--- config.mk ---
export PLATFORM = asap7
export DESIGN_NAME = led_share_arbiter
export DESIGN_NICKNAME = d
export VERILOG_FILES = /design/src/rtl/led_share_arbiter.sv
export SDC_FILE = /design/constraint.sdc
export NUM_CORES = 1
export LEC_CHECK = 0
export BUFFER_PORTS_ARGS = -buffer_cell BUFx2_ASAP7_75t_R
export CORE_ASPECT_RATIO = 0.5
export CORE_UTILIZATION = 53
export CORNER = TC
export CTS_CLUSTER_DIAMETER = 30
export DETAILED_ROUTE_END_ITERATION = 12
export PLACE_DENSITY = 0.75
export RECOVER_POWER = 100
export SLEW_MARGIN = 20
export SYNTH_ARGS = -nofsm -noshare
export SYNTH_HDL_FRONTEND = slang
export SYNTH_SLANG_ARGS = --single-unit
--- constraint.sdc ---
# times in ps, capacitances in fF
create_clock -name clk -period 780 [get_ports clk]
set_input_delay 156 -clock clk [delete_from_list [all_inputs] [get_ports clk]]
set_output_delay 156 -clock clk [all_outputs]
set_load 2 [all_outputs]
--- src/rtl/led_share_arbiter.sv ---
// led_share_arbiter
//   Round-robin time-slice arbiter that shares the four user LEDs among up
//   to four display sources. Each source raises req[i] and presents a 4-bit
//   pattern on pat[4i+3:4i]. The owner keeps the LEDs for one slice of
//   TICK_DIV*SLICE_TICKS cycles. After that the LEDs rotate to the next
//   active requester. A lone requester keeps its grant through silent
//   renewals.
//
// Parameters
//   TICK_DIV    clk cycles per slice tick (>= 2)
//   SLICE_TICKS ticks per grant slice (>= 1)
//
// Ports
//   clk          system clock
//   rst          synchronous reset, active-high
//   req[3:0]     per-source request
//   pat[15:0]    per-source LED patterns, nibble i = source i
//   grant[3:0]   registered one-hot grant, zero when nobody owns the LEDs
//   owner[1:0]   index of the current owner; holds the last owner when idle
//   owner_valid  high while any grant bit is set
//   leds[3:0]    registered LED drive
//
// Optional feature
//   Define LED_BLANK_GAP_EN to blank the LEDs for TICK_DIV cycles on every
//   change of owner. Renewals and releases to idle are not blanked.
module led_share_arbiter #(
  parameter int TICK_DIV    = 125000,
  parameter int SLICE_TICKS = 1000
) (
  input  logic        clk,
  input  logic        rst,
  input  logic [3:0]  req,
  input  logic [15:0] pat,
  output logic [3:0]  grant,
  output logic [1:0]  owner,
  output logic        owner_valid,
  output logic [3:0]  leds
);

  localparam int PW = $clog2(TICK_DIV);
  localparam int SW = $clog2(SLICE_TICKS + 1);
  localparam logic [PW-1:0] PRESC_MAX = PW'(TICK_DIV - 1);
  localparam logic [SW-1:0] SLICE_MAX = SW'(SLICE_TICKS - 1);

`ifdef LED_BLANK_GAP_EN
  typedef enum logic [1:0] {IDLE, GRANT, GAP} state_t;
`else
  typedef enum logic [0:0] {IDLE, GRANT} state_t;
`endif

  state_t        state, state_n;
  logic [3:0]    grant_n, leds_n;
  logic [1:0]    owner_n, last, last_n;
  logic [PW-1:0] presc, presc_n;
  logic [SW-1:0] slice, slice_n;
  logic [2:0]    pick;
  logic          tick, expire, others;

  // Round-robin search starting just after 'from'. 'from' itself is the
  // last candidate. The loop runs from the farthest candidate to the
  // nearest, so the nearest requester overwrites the result.
  // Bit 2 of the result flags that a requester was found.
  function automatic logic [2:0] select_next(input logic [3:0] r, input logic [1:0] from);
    logic [2:0] res;
    logic [1:0] idx;
    res = 3'b000;
    for (int k = 4; k >= 1; k--) begin
      idx = from + 2'(k);
      if (r[idx]) res = {1'b1, idx};
    end
    return res;
  endfunction

  assign pick        = select_next(req, last);
  assign tick        = (presc == PRESC_MAX);
  assign expire      = tick && (slice == SLICE_MAX);
  assign others      = (req & ~(4'b0001 << owner)) != 4'b0000;
  assign owner_valid = |grant;

  // State and output registers. Every output is registered, so leds and
  // grant never glitch combinationally.
  always_ff @(posedge clk) begin
    if (rst) begin
      state <= IDLE;
      grant <= 4'b0000;
      owner <= 2'd0;
      last  <= 2'd3;
      presc <= '0;
      slice <= '0;
      leds  <= 4'b0000;
    end else begin
      state <= state_n;
      grant <= grant_n;
      owner <= owner_n;
      last  <= last_n;
      presc <= presc_n;
      slice <= slice_n;
      leds  <= leds_n;
    end
  end

  // Next-state logic. In GRANT the owner's pattern is copied to the LEDs
  // every cycle. A release either hands over directly (or through GAP) or
  // drops to IDLE, where the LEDs go dark on the same edge as the grant.
  always_comb begin
    state_n = state;
    grant_n = grant;
    owner_n = owner;
    last_n  = last;
    presc_n = presc;
    slice_n = slice;
    leds_n  = 4'b0000;
    case (state)
      IDLE: begin
        if (pick[2]) begin
          state_n = GRANT;
          grant_n = 4'b0001 << pick[1:0];
          owner_n = pick[1:0];
          last_n  = pick[1:0];
          presc_n = '0;
          slice_n = '0;
        end
      end
      GRANT: begin
        leds_n  = pat[{owner, 2'b00} +: 4];
        presc_n = tick ? '0 : presc + PW'(1);
        slice_n = tick ? slice + SW'(1) : slice;
        if (!req[owner] || (expire && others)) begin
          presc_n = '0;
          slice_n = '0;
          if (pick[2]) begin
`ifdef LED_BLANK_GAP_EN
            state_n = GAP;
            grant_n = 4'b0000;
            leds_n  = 4'b0000;
`else
            state_n = GRANT;
            grant_n = 4'b0001 << pick[1:0];
            owner_n = pick[1:0];
            last_n  = pick[1:0];
`endif
          end else begin
            state_n = IDLE;
            grant_n = 4'b0000;
            leds_n  = 4'b0000;
          end
        end else if (expire) begin
          // The lone requester renews its slice. The grant and the LEDs are untouched.
          presc_n = '0;
          slice_n = '0;
        end
      end
`ifdef LED_BLANK_GAP_EN
      GAP: begin
        // The prescaler times the blank interval. At its end, the arbiter
        // reselects from the requests present on that cycle.
        presc_n = presc + PW'(1);
        if (tick) begin
          presc_n = '0;
          slice_n = '0;
          if (pick[2]) begin
            state_n = GRANT;
            grant_n = 4'b0001 << pick[1:0];
            owner_n = pick[1:0];
            last_n  = pick[1:0];
          end else begin
            state_n = IDLE;
          end
        end
      end
`endif
      default: begin
        state_n = IDLE;
        grant_n = 4'b0000;
      end
    endcase
  end

endmodule

; ---- After elaboration in Yosys (flattened, before gate mapping)
; Cells that the tools add are included.
; Widths: inputs -> output; s select.
[totals]
in_bits = 22
reg_bits = 40
wordCells = 76
[classes]
n_shift = 3
add_sub_neg = 5
n_reduce_logical = 9
magnitude_cmp = 5
eq_ne = 5
n_mux = 39
bitwise_logic = 3
[ops]
columns = operator, n
row1 = $mux 17, 4
row2 = $mux 10, 4
row3 = $pmux 17 s2, 1
row4 = $mux 4, 5
row5 = $pmux 10 s2, 1
row6 = $add 17x1->17 const B, 1
row7 = $eq 17x17->1 const B, 1
row8 = $shiftx 16x5->4, 1
row9 = $lt 2x3->1 const B, 5
row10 = $mux 3, 4
row11 = $add 10x1->10 const B, 1
row12 = $bmux 1 s2, 5
row13 = $eq 10x10->1 const B, 1
row14 = $mux 2, 4
row15 = $pmux 2 s2, 2
row16 = $pmux 4 s2, 1
row17 = $shl 1x2->4 const A, 2
row18 = $mux 1, 7
row19 = $add 2x2->2 const B, 2
row20 = $and 4x4->4, 1
row21 = $ne 4x1->1 const B, 1
row22 = $not 4->4, 1
row23 = $reduce_and 2->1, 2
row24 = $reduce_bool 4->1, 1
row25 = 10 further kinds, 11

; ---- Logic depth before layout (Yosys ltp)
; Gate-level depths: netlist of the first run.
[logic_depth]
ltp_word = 10
ltp_mapped = 9
mapped_depth_nobuf = 6

; ---- Worst setup path before layout of the first run
; Ideal clock, no wire load.
[synth_path]
path_type = in2reg
startpoint = input port req[1]
endpoint = register slice[6]
setup_time_ps = 19.3
t_arrival_ps = 379.8
setup_slack_ps = 380.9
path_stages = 9
path_buffers = 3
path_cell_list = BUFx6f OR4x1 BUFx6f OR2x2 AND5x1 AOI211x1 BUFx6f AO21x1 OA21x2
[synth_via]
elab_chain_len = 8
elab_cells_between_ends = 24
[synth_rtl]
columns = element, line
row1 = "start, declared", 32  ; input logic [3:0] req,
row2 = $bmux 1 s2, 69  ; if (r[idx]) res = {1'b1, idx};
row3 = $mux 1 (not written as such), 69
row4 = $mux 3 (4 in a row), 69
row5 = $ne 2x2->1 (no line), -
row6 = $reduce_and 2->1 (no line), -
row7 = "end signal, assigned", 97  ; slice <= slice_n;
row8 = "end, declared", 55  ; logic [SW-1:0] slice, slice_n;
; Several ways; a longest one is shown, not always the timed one. The select of a mux whose other input is x is not followed.
; A chain may end at the register's enable or synchronous reset.

; ---- Final worst setup path of the first run
[layout_path]
startpoint = input port req[1]
endpoint = register slice[2]
; The elaborated chain is that of the path after synthesis.

==> results of run 1 <==
-- power groups by stage --
| stage | registers [mW] | logic, mW | clock network [mW] |
|---|---|---|---|
| 2_1_floorplan | 0.0690 | 0.0258 | 0 |
| 4_1_cts | 0.0678 | 0.0302 | 0.0376 |
| 5_1_grt | 0.0680 | 0.0317 | 0.0393 |
| 3_5_place_dp | 0.0704 | 0.0301 | 0 |
| 3_3_place_gp | 0.0703 | 0.0297 | 0 |
| 6_report | 0.0678 | 0.0301 | 0.0371 |
-- worst paths after layout --
| path | cells past startpoint | from | to | slack (ps) |
|---|---|---|---|---|
| worst min-delay path | 2 | slice[4]$_SDFFE_PP0P_ | slice[4]$_SDFFE_PP0P_ | 67 |
| worst min register to register | 2 | slice[4]$_SDFFE_PP0P_ | slice[4]$_SDFFE_PP0P_ | 67 |
| worst max-delay path | 7 | req[1] | slice[2]$_SDFFE_PP0P_ | 312 |
| worst max register to register | 6 | owner[0]$_SDFFE_PP0P_ | slice[2]$_SDFFE_PP0P_ | 343 |
-- per-layer routing --
layer | wire, um | share of wire
M2 | 267 | 0.43
M3 | 279 | 0.45
M4 | 58 | 0.093
M5 | 19 | 0.030
M6 | 0 | 0
M7 | 0 | 0
-- flip-flops by register name (all words and copies together), names as in the netlist --
signal / cells
grant: 4
last: 2
leds: 4
owner: 2
presc: 17
slice: 10
state: 1
-- kinds of logic (layout without fill, tap and decap cells) --
| group | count (synthesis) | in the layout | share of synthesized area |
|---|---|---|---|
| buf+inv | 47 | 74 | 0.07811 |
| compound gates | 68 | 68 | 0.2114 |
| flops | 40 | 40 | 0.3342 |
| xor+xnor | 7 | 7 | 0.03300 |
| simple gates | 122 | 122 | 0.3434 |
-- cells in the final DEF, fill, tap and decap left out, drive strengths merged, types with 11 or more instances in the layout --
cell type,netlist,layout
NAND2,12,12
AO21,29,29
OA21,11,11
OR3,14,14
NOR2,14,14
INV,35,35
AND3,13,13
DFFHQN,40,40
AND2,24,24
BUF,12,39
-- worst reg2reg max path: cells and delay by family, from the launching register on --
family	cells	stage delay (ps)
AO/OA/AOI/OAI	5	277
buffers and inverters	1	63
flip-flops	1	93
-- per-stage QoR --
stage / power [mW] / utilization / std cells
after global placement: 0.1000 / 0.6019 / 344
after global routing: 0.1390 / 0.6146 / 351
after CTS: 0.1355 / 0.6146 / 351
after detailed placement: 0.1004 / 0.6019 / 344
final: 0.1349 / 0.6146 / 351
after floorplan: 0.09479 / - / 284
-- cell type report --
| class | count | area [um^2] | area share |
|---|---|---|---|
| clock buffer | 7 | 0.7873 | 0.02072 |
| inverter | 35 | 1.531 | 0.04029 |
| multi-input combinational | 197 | 20.51 | 0.5399 |
| sequential | 40 | 11.66 | 0.3070 |
| tap | 40 | 1.166 | 0.03070 |
| timing repair buffer | 32 | 2.333 | 0.06140 |
==> impl_metrics.json, run 1 <==
{
  "grt_max_degree": 22,
  "via_per_inst": 7.308,
  "fin_ws_ps": 311.7,
  "p_comb_frac": 0.223,
  "fin_worst_skew_ps": 3.595,
  "die_h_um": 7.738,
  "ant_nets": 0,
  "async_flop_share": 0,
  "syn_area_um2": 34.91,
  "worstPathCellList": "BUFx2 -> OR4x1 -> OR2x2 -> AND5x1 -> AOI211x1 -> AO21x1 -> OA21x2",
  "cp_max_fo": 21,
  "period_share": 0.6004,
  "floorplan.initialDensity": 0.5646,
  "crit_buf_inv": 1,
  "synth_nets": 306,
  "gp_congestion": 0.5452,
  "track_usage": 0.07666,
  "hold_path_class": "reg -> reg",
  "drc_errors": 0,
  "fin_nets": 333,
  "first_global_vias": 2362,
  "grt_overflow": 0,
  "m4_usage": 0.02120,
  "slew_headroom": 0.2833,
  "synth.avg_cell_area_um2": 0.1229,
  "run_status": "finished clean",
  "insertion_delay_ps": 55,
  "root_buffer": "BUFx4",
  "clock.fmax_mhz": 2135,
  "arrival_ps": 511,
  "synth.most_common_cell": "DFFHQNx1",
  "finalCriticalPeriod_ps": 468.3,
  "cts.repair.resized": 0,
  "intPower_mw": 0.09786,
  "drv_cap": 0,
  "crit_family": "compound AO/OA/AOI/OAI gates",
  "avgRoutedWirePerCell_um": 1.781,
  "rows": 20,
  "dpl_worst_slack_ps": 250.8,
  "critPathMaxStageDelay_ps": 108,
  "cts_buffer_depth": 2,
  "postCtsSetupBuffers": 0,
  "coreArea_um2": 61.82,
  "cts_tree": "done",
  "grt_use_m3": 0.1398,
  "synth_top_cell_area_share": 0.3342,
  "slowest_stage": "AOI211x1",
  "diodes": 0,
  "endpoint_kind": "register",
  "initialDrtViolationCount": 56,
  "setup_viol": 0,
  "design_area_um2": 38.00,
  "ir_drop_mv": 1.331,
  "top_usage_layer": "M2",
  "die_area_um2": 104.3,
  "placed_area_um2": 37.21,
  "io_buffer_count": 32,
  "grt_pass1_wl_um": 1041,
  "area_growth_syn_to_layout_pct": 8.854,
  "criticalPathCategory": "in -> reg",
  "num-fill-cells": 323,
  "ys_types": 38,
  "p_leak_nw": 32.85,
  "numCtsBuffers": 5,
  "drive_gt1_frac": 0.3248,
  "ys.flop_type": "DFFHQNx1",
  "seq_area_frac_synth": 0.3342,
  "switching_power_mw": 0.03705,
  "yosys.area.top_type": "DFFHQNx1",
  "rsz0062_at_grt": "no",
  "die_x_um": 13.48,
  "finalSetupTns_ps": 0,
  "worst_pin_slew_ps": 229.3,
  "hpwl_um": 475.3,
  "crit_required_ps": 823,
  "drv_slew": 0,
  "htreeDepth": 2,
  "ios": 33,
  "vias": 2565,
  "grt_use_m2": 0.1920,
  "ys_warn_count": 1,
  "worstSetupStartpointType": "primary input",
  "holdWs_ps": 66.84,
  "synthTopCellsByCount": "40 x DFFHQNx1, 35 x INVx1, 29 x AO21x1",
  "switching_share": 0.2745,
  "synthCells": 284,
  "first_pass_iters": 3,
  "powerDensity_nw_per_um2": 3551,
  "cts.sinks": 40,
  "synth-seq-cells": 40,
  "clk_pin_slew_worst_paths_ps": 21,
  "pwr-share-seq": 0.502,
  "hold_viol": 0,
  "power.clock.fraction": 0.275,
  "routed_wirelength_um": 625,
  "synthTopCellsByArea": "DFFHQNx1 33%, AO21x1 7.3%, AND2x2 5.8%",
  "holdBufCountCts": 0
}
No activity file was read; power rests on OpenSTA's default activity.
==> inputs of run 2 (changes only) <==
--- a/config.mk
+++ b/config.mk
@@ -11,7 +11,7 @@
 export CORNER = TC
 export CTS_CLUSTER_DIAMETER = 30
 export DETAILED_ROUTE_END_ITERATION = 12
-export PLACE_DENSITY = 0.75
+export PLACE_DENSITY = 0.78
 export RECOVER_POWER = 100
 export SLEW_MARGIN = 20
 export SYNTH_ARGS = -nofsm -noshare
==> constraint.sdc (replaced) <==
# times in ps, capacitances in fF
create_clock -name clk -period 430 [get_ports clk]
set_input_delay 86 -clock clk [delete_from_list [all_inputs] [get_ports clk]]
set_output_delay 86 -clock clk [all_outputs]
set_load 2 [all_outputs]
==> run 2 against run 1 <==
Against the previous run:
- hold slack worse by 6.1 ps
- sequential power is 81% higher
- register-to-register slack worse by 250 ps
- highest routed layer unchanged
- worst setup slack worse by 210 ps
- clock power is 120% higher
- routed wire length is 1.6% lower
- critical path type is now reg -> reg
- global-route usage is 0.25 points lower
- die area stayed put
- critical path depth stayed put
- clock-buffer cell count is 1 higher
- sequential share of layout area is 0.37 points lower
- flip-flop and latch count stayed put
==> impl_metrics.json, run 2 (same netlist as run 1, synthesis figures left out) <==
{
  "clock.fmax_mhz": 3014,
  "diodes": 0,
  "coreArea_um2": 61.82,
  "cts.sinks": 40,
  "hold_path_class": "in -> reg",
  "setup_viol": 0,
  "rsz0062_at_grt": "no",
  "hpwl_um": 464.2,
  "reg2reg_from": "owner[0]$_SDFFE_PP0P_",
  "largest_register_ffs": 17,
  "clk_pin_slew_worst_paths_ps": 24,
  "holdWs_ps": 60.72,
  "reg2reg_slack_ps": 98,
  "slew_headroom": 0.7142,
  "final_common_cell": "DFFHQNx1",
  "finalCriticalPeriod_ps": 331.8,
  "hold_viol": 0,
  "ant_nets": 0,
  "first_pass_iters": 2,
  "endpoint_kind": "register",
  "grt_overflow": 0,
  "grt_pass1_wl_um": 1007,
  "initialDrtViolationCount": 34,
  "r2r_end": "presc[1]$_SDFFE_PP0P_",
  "postCtsSetupBuffers": 0,
  "die_h_um": 7.738,
  "final_cell_mix": "40 x DFFHQNx1, 35 x INVx1, 35 x BUFx2, 29 x AO21x1, 23 x AND2x2",
  "grt_max_degree": 15,
  "ios": 33,
  "routed_wirelength_um": 615,
  "io_buffer_count": 32,
  "rows": 20,
  "numCtsBuffers": 5,
  "p_leak_nw": 33.53,
  "startpoint": "owner[0]$_SDFFE_PP0P_",
  "track_usage": 0.07413,
  "via_per_inst": 7.366,
  "crit_required_ps": 476,
  "cp_max_fo": 14,
  "cts_buffer_depth": 2,
  "vias": 2615,
  "drv_cap": 0,
  "first_global_vias": 2322,
  "floorplan.initialDensity": 0.5646,
  "worst_pin_slew_ps": 91.44,
  "powerDensity_nw_per_um2": 6733,
  "cts_tree": "done",
  "reg_top3": "presc (17), slice (10)",
  "period_share": 0.7717,
  "root_buffer": "BUFx4",
  "gp_congestion": 0.5784,
  "drc_errors": 0,
  "drive_gt1_frac": 0.3333,
  "fin_nets": 336,
  "insertion_delay_ps": 56,
  "regMostFlops": "presc",
  "crit_end": "presc[1]$_SDFFE_PP0P_",
  "finalSetupTns_ps": 0,
  "holdBufCountCts": 0,
  "htreeDepth": 2,
  "fin_worst_skew_ps": 3.333,
  "die_area_um2": 104.3,
  "run_status": "finished clean",
  "cts.repair.resized": 0,
  "avgRoutedWirePerCell_um": 1.732,
  "worstSetupStartpointType": "register",
  "area_growth_syn_to_layout_pct": 10.19,
  "criticalPathCategory": "reg -> reg",
  "reg2reg_depth": 7,
  "die_x_um": 13.48,
  "ir_drop_mv": 2.909,
  "drv_slew": 0,
  "p_total_mw": 0.2589,
  "arrival_ps": 378
}
[run 2: cell types whose count changed in the layout (fill, tap and decap cells not counted), sizes merged]
cell | before | now
BUF | 39 | 43
[run 2: report_power, final]
| part | switching, mW | internal (mW) |
|---|---|---|
| clock network | 0.0362 | 0.0447 |
| registers | 0.00604 | 0.117 |
| logic | 0.0271 | 0.0281 |
[run 2: cell type report]
cell class                      count  area [um^2]
Tap cell                           40        1.166
Sequential cell                    40        11.66
Clock buffer                        8        1.035
Multi-Input combinational cell    197        20.51
Inverter                           35        1.531
Timing Repair Buffer               35        2.552
Fill cell                         332        23.36
[run 2: worst min-delay path by stage]
stage	cells past startpoint	slack (ps)	start	to
3_3_place_gp	1	66	presc[11]$_SDFFE_PP0P_	presc[11]$_SDFFE_PP0P_
2_1_floorplan	1	62	presc[11]$_SDFFE_PP0P_	presc[11]$_SDFFE_PP0P_
5_1_grt	2	61	rst	slice[9]$_SDFFE_PP0P_
4_1_cts	2	60	rst	slice[9]$_SDFFE_PP0P_
6_report	2	61	rst	slice[9]$_SDFFE_PP0P_
3_5_place_dp	2	66	slice[4]$_SDFFE_PP0P_	slice[4]$_SDFFE_PP0P_
[run 2: metrics by stage]
stage               cell area, um^2  utilization  cells  setup WS, ps
finish                        38.46       0.6222    355         98.19
global route                  38.46       0.6222    355         83.11
CTS                           38.51       0.6229    355         104.0
detailed placement            37.47       0.6061    347         48.69
global placement              37.47       0.6061    347         54.95
floorplan                     34.90            -    284         100.9
[run 2: worst max-delay path, stage by stage, from the launching register on]
cell and delay, ps:
DFFHQNx1 92, INVx1 28, BUFx2 38, OR5x1 45, OA21x2 22, AO31x2 31, NAND2x1 29, AND4x1 35
[run 2: layer usage]
| layer | share of wire | up-vias | global-route usage | wire (um) |
|---|---|---|---|---|
| M1 | - | 1054 | - | - |
| M2 | 0.40 | 1374 | 0.1788 | 249 |
| M3 | 0.46 | 163 | 0.1398 | 280 |
| M4 | 0.11 | 24 | 0.02120 | 65 |
| M5 | 0.033 | 0 | 0.02313 | 20 |
| M6 | 0 | 0 | 0 | 0 |
| M7 | 0 | - | 0 | 0 |
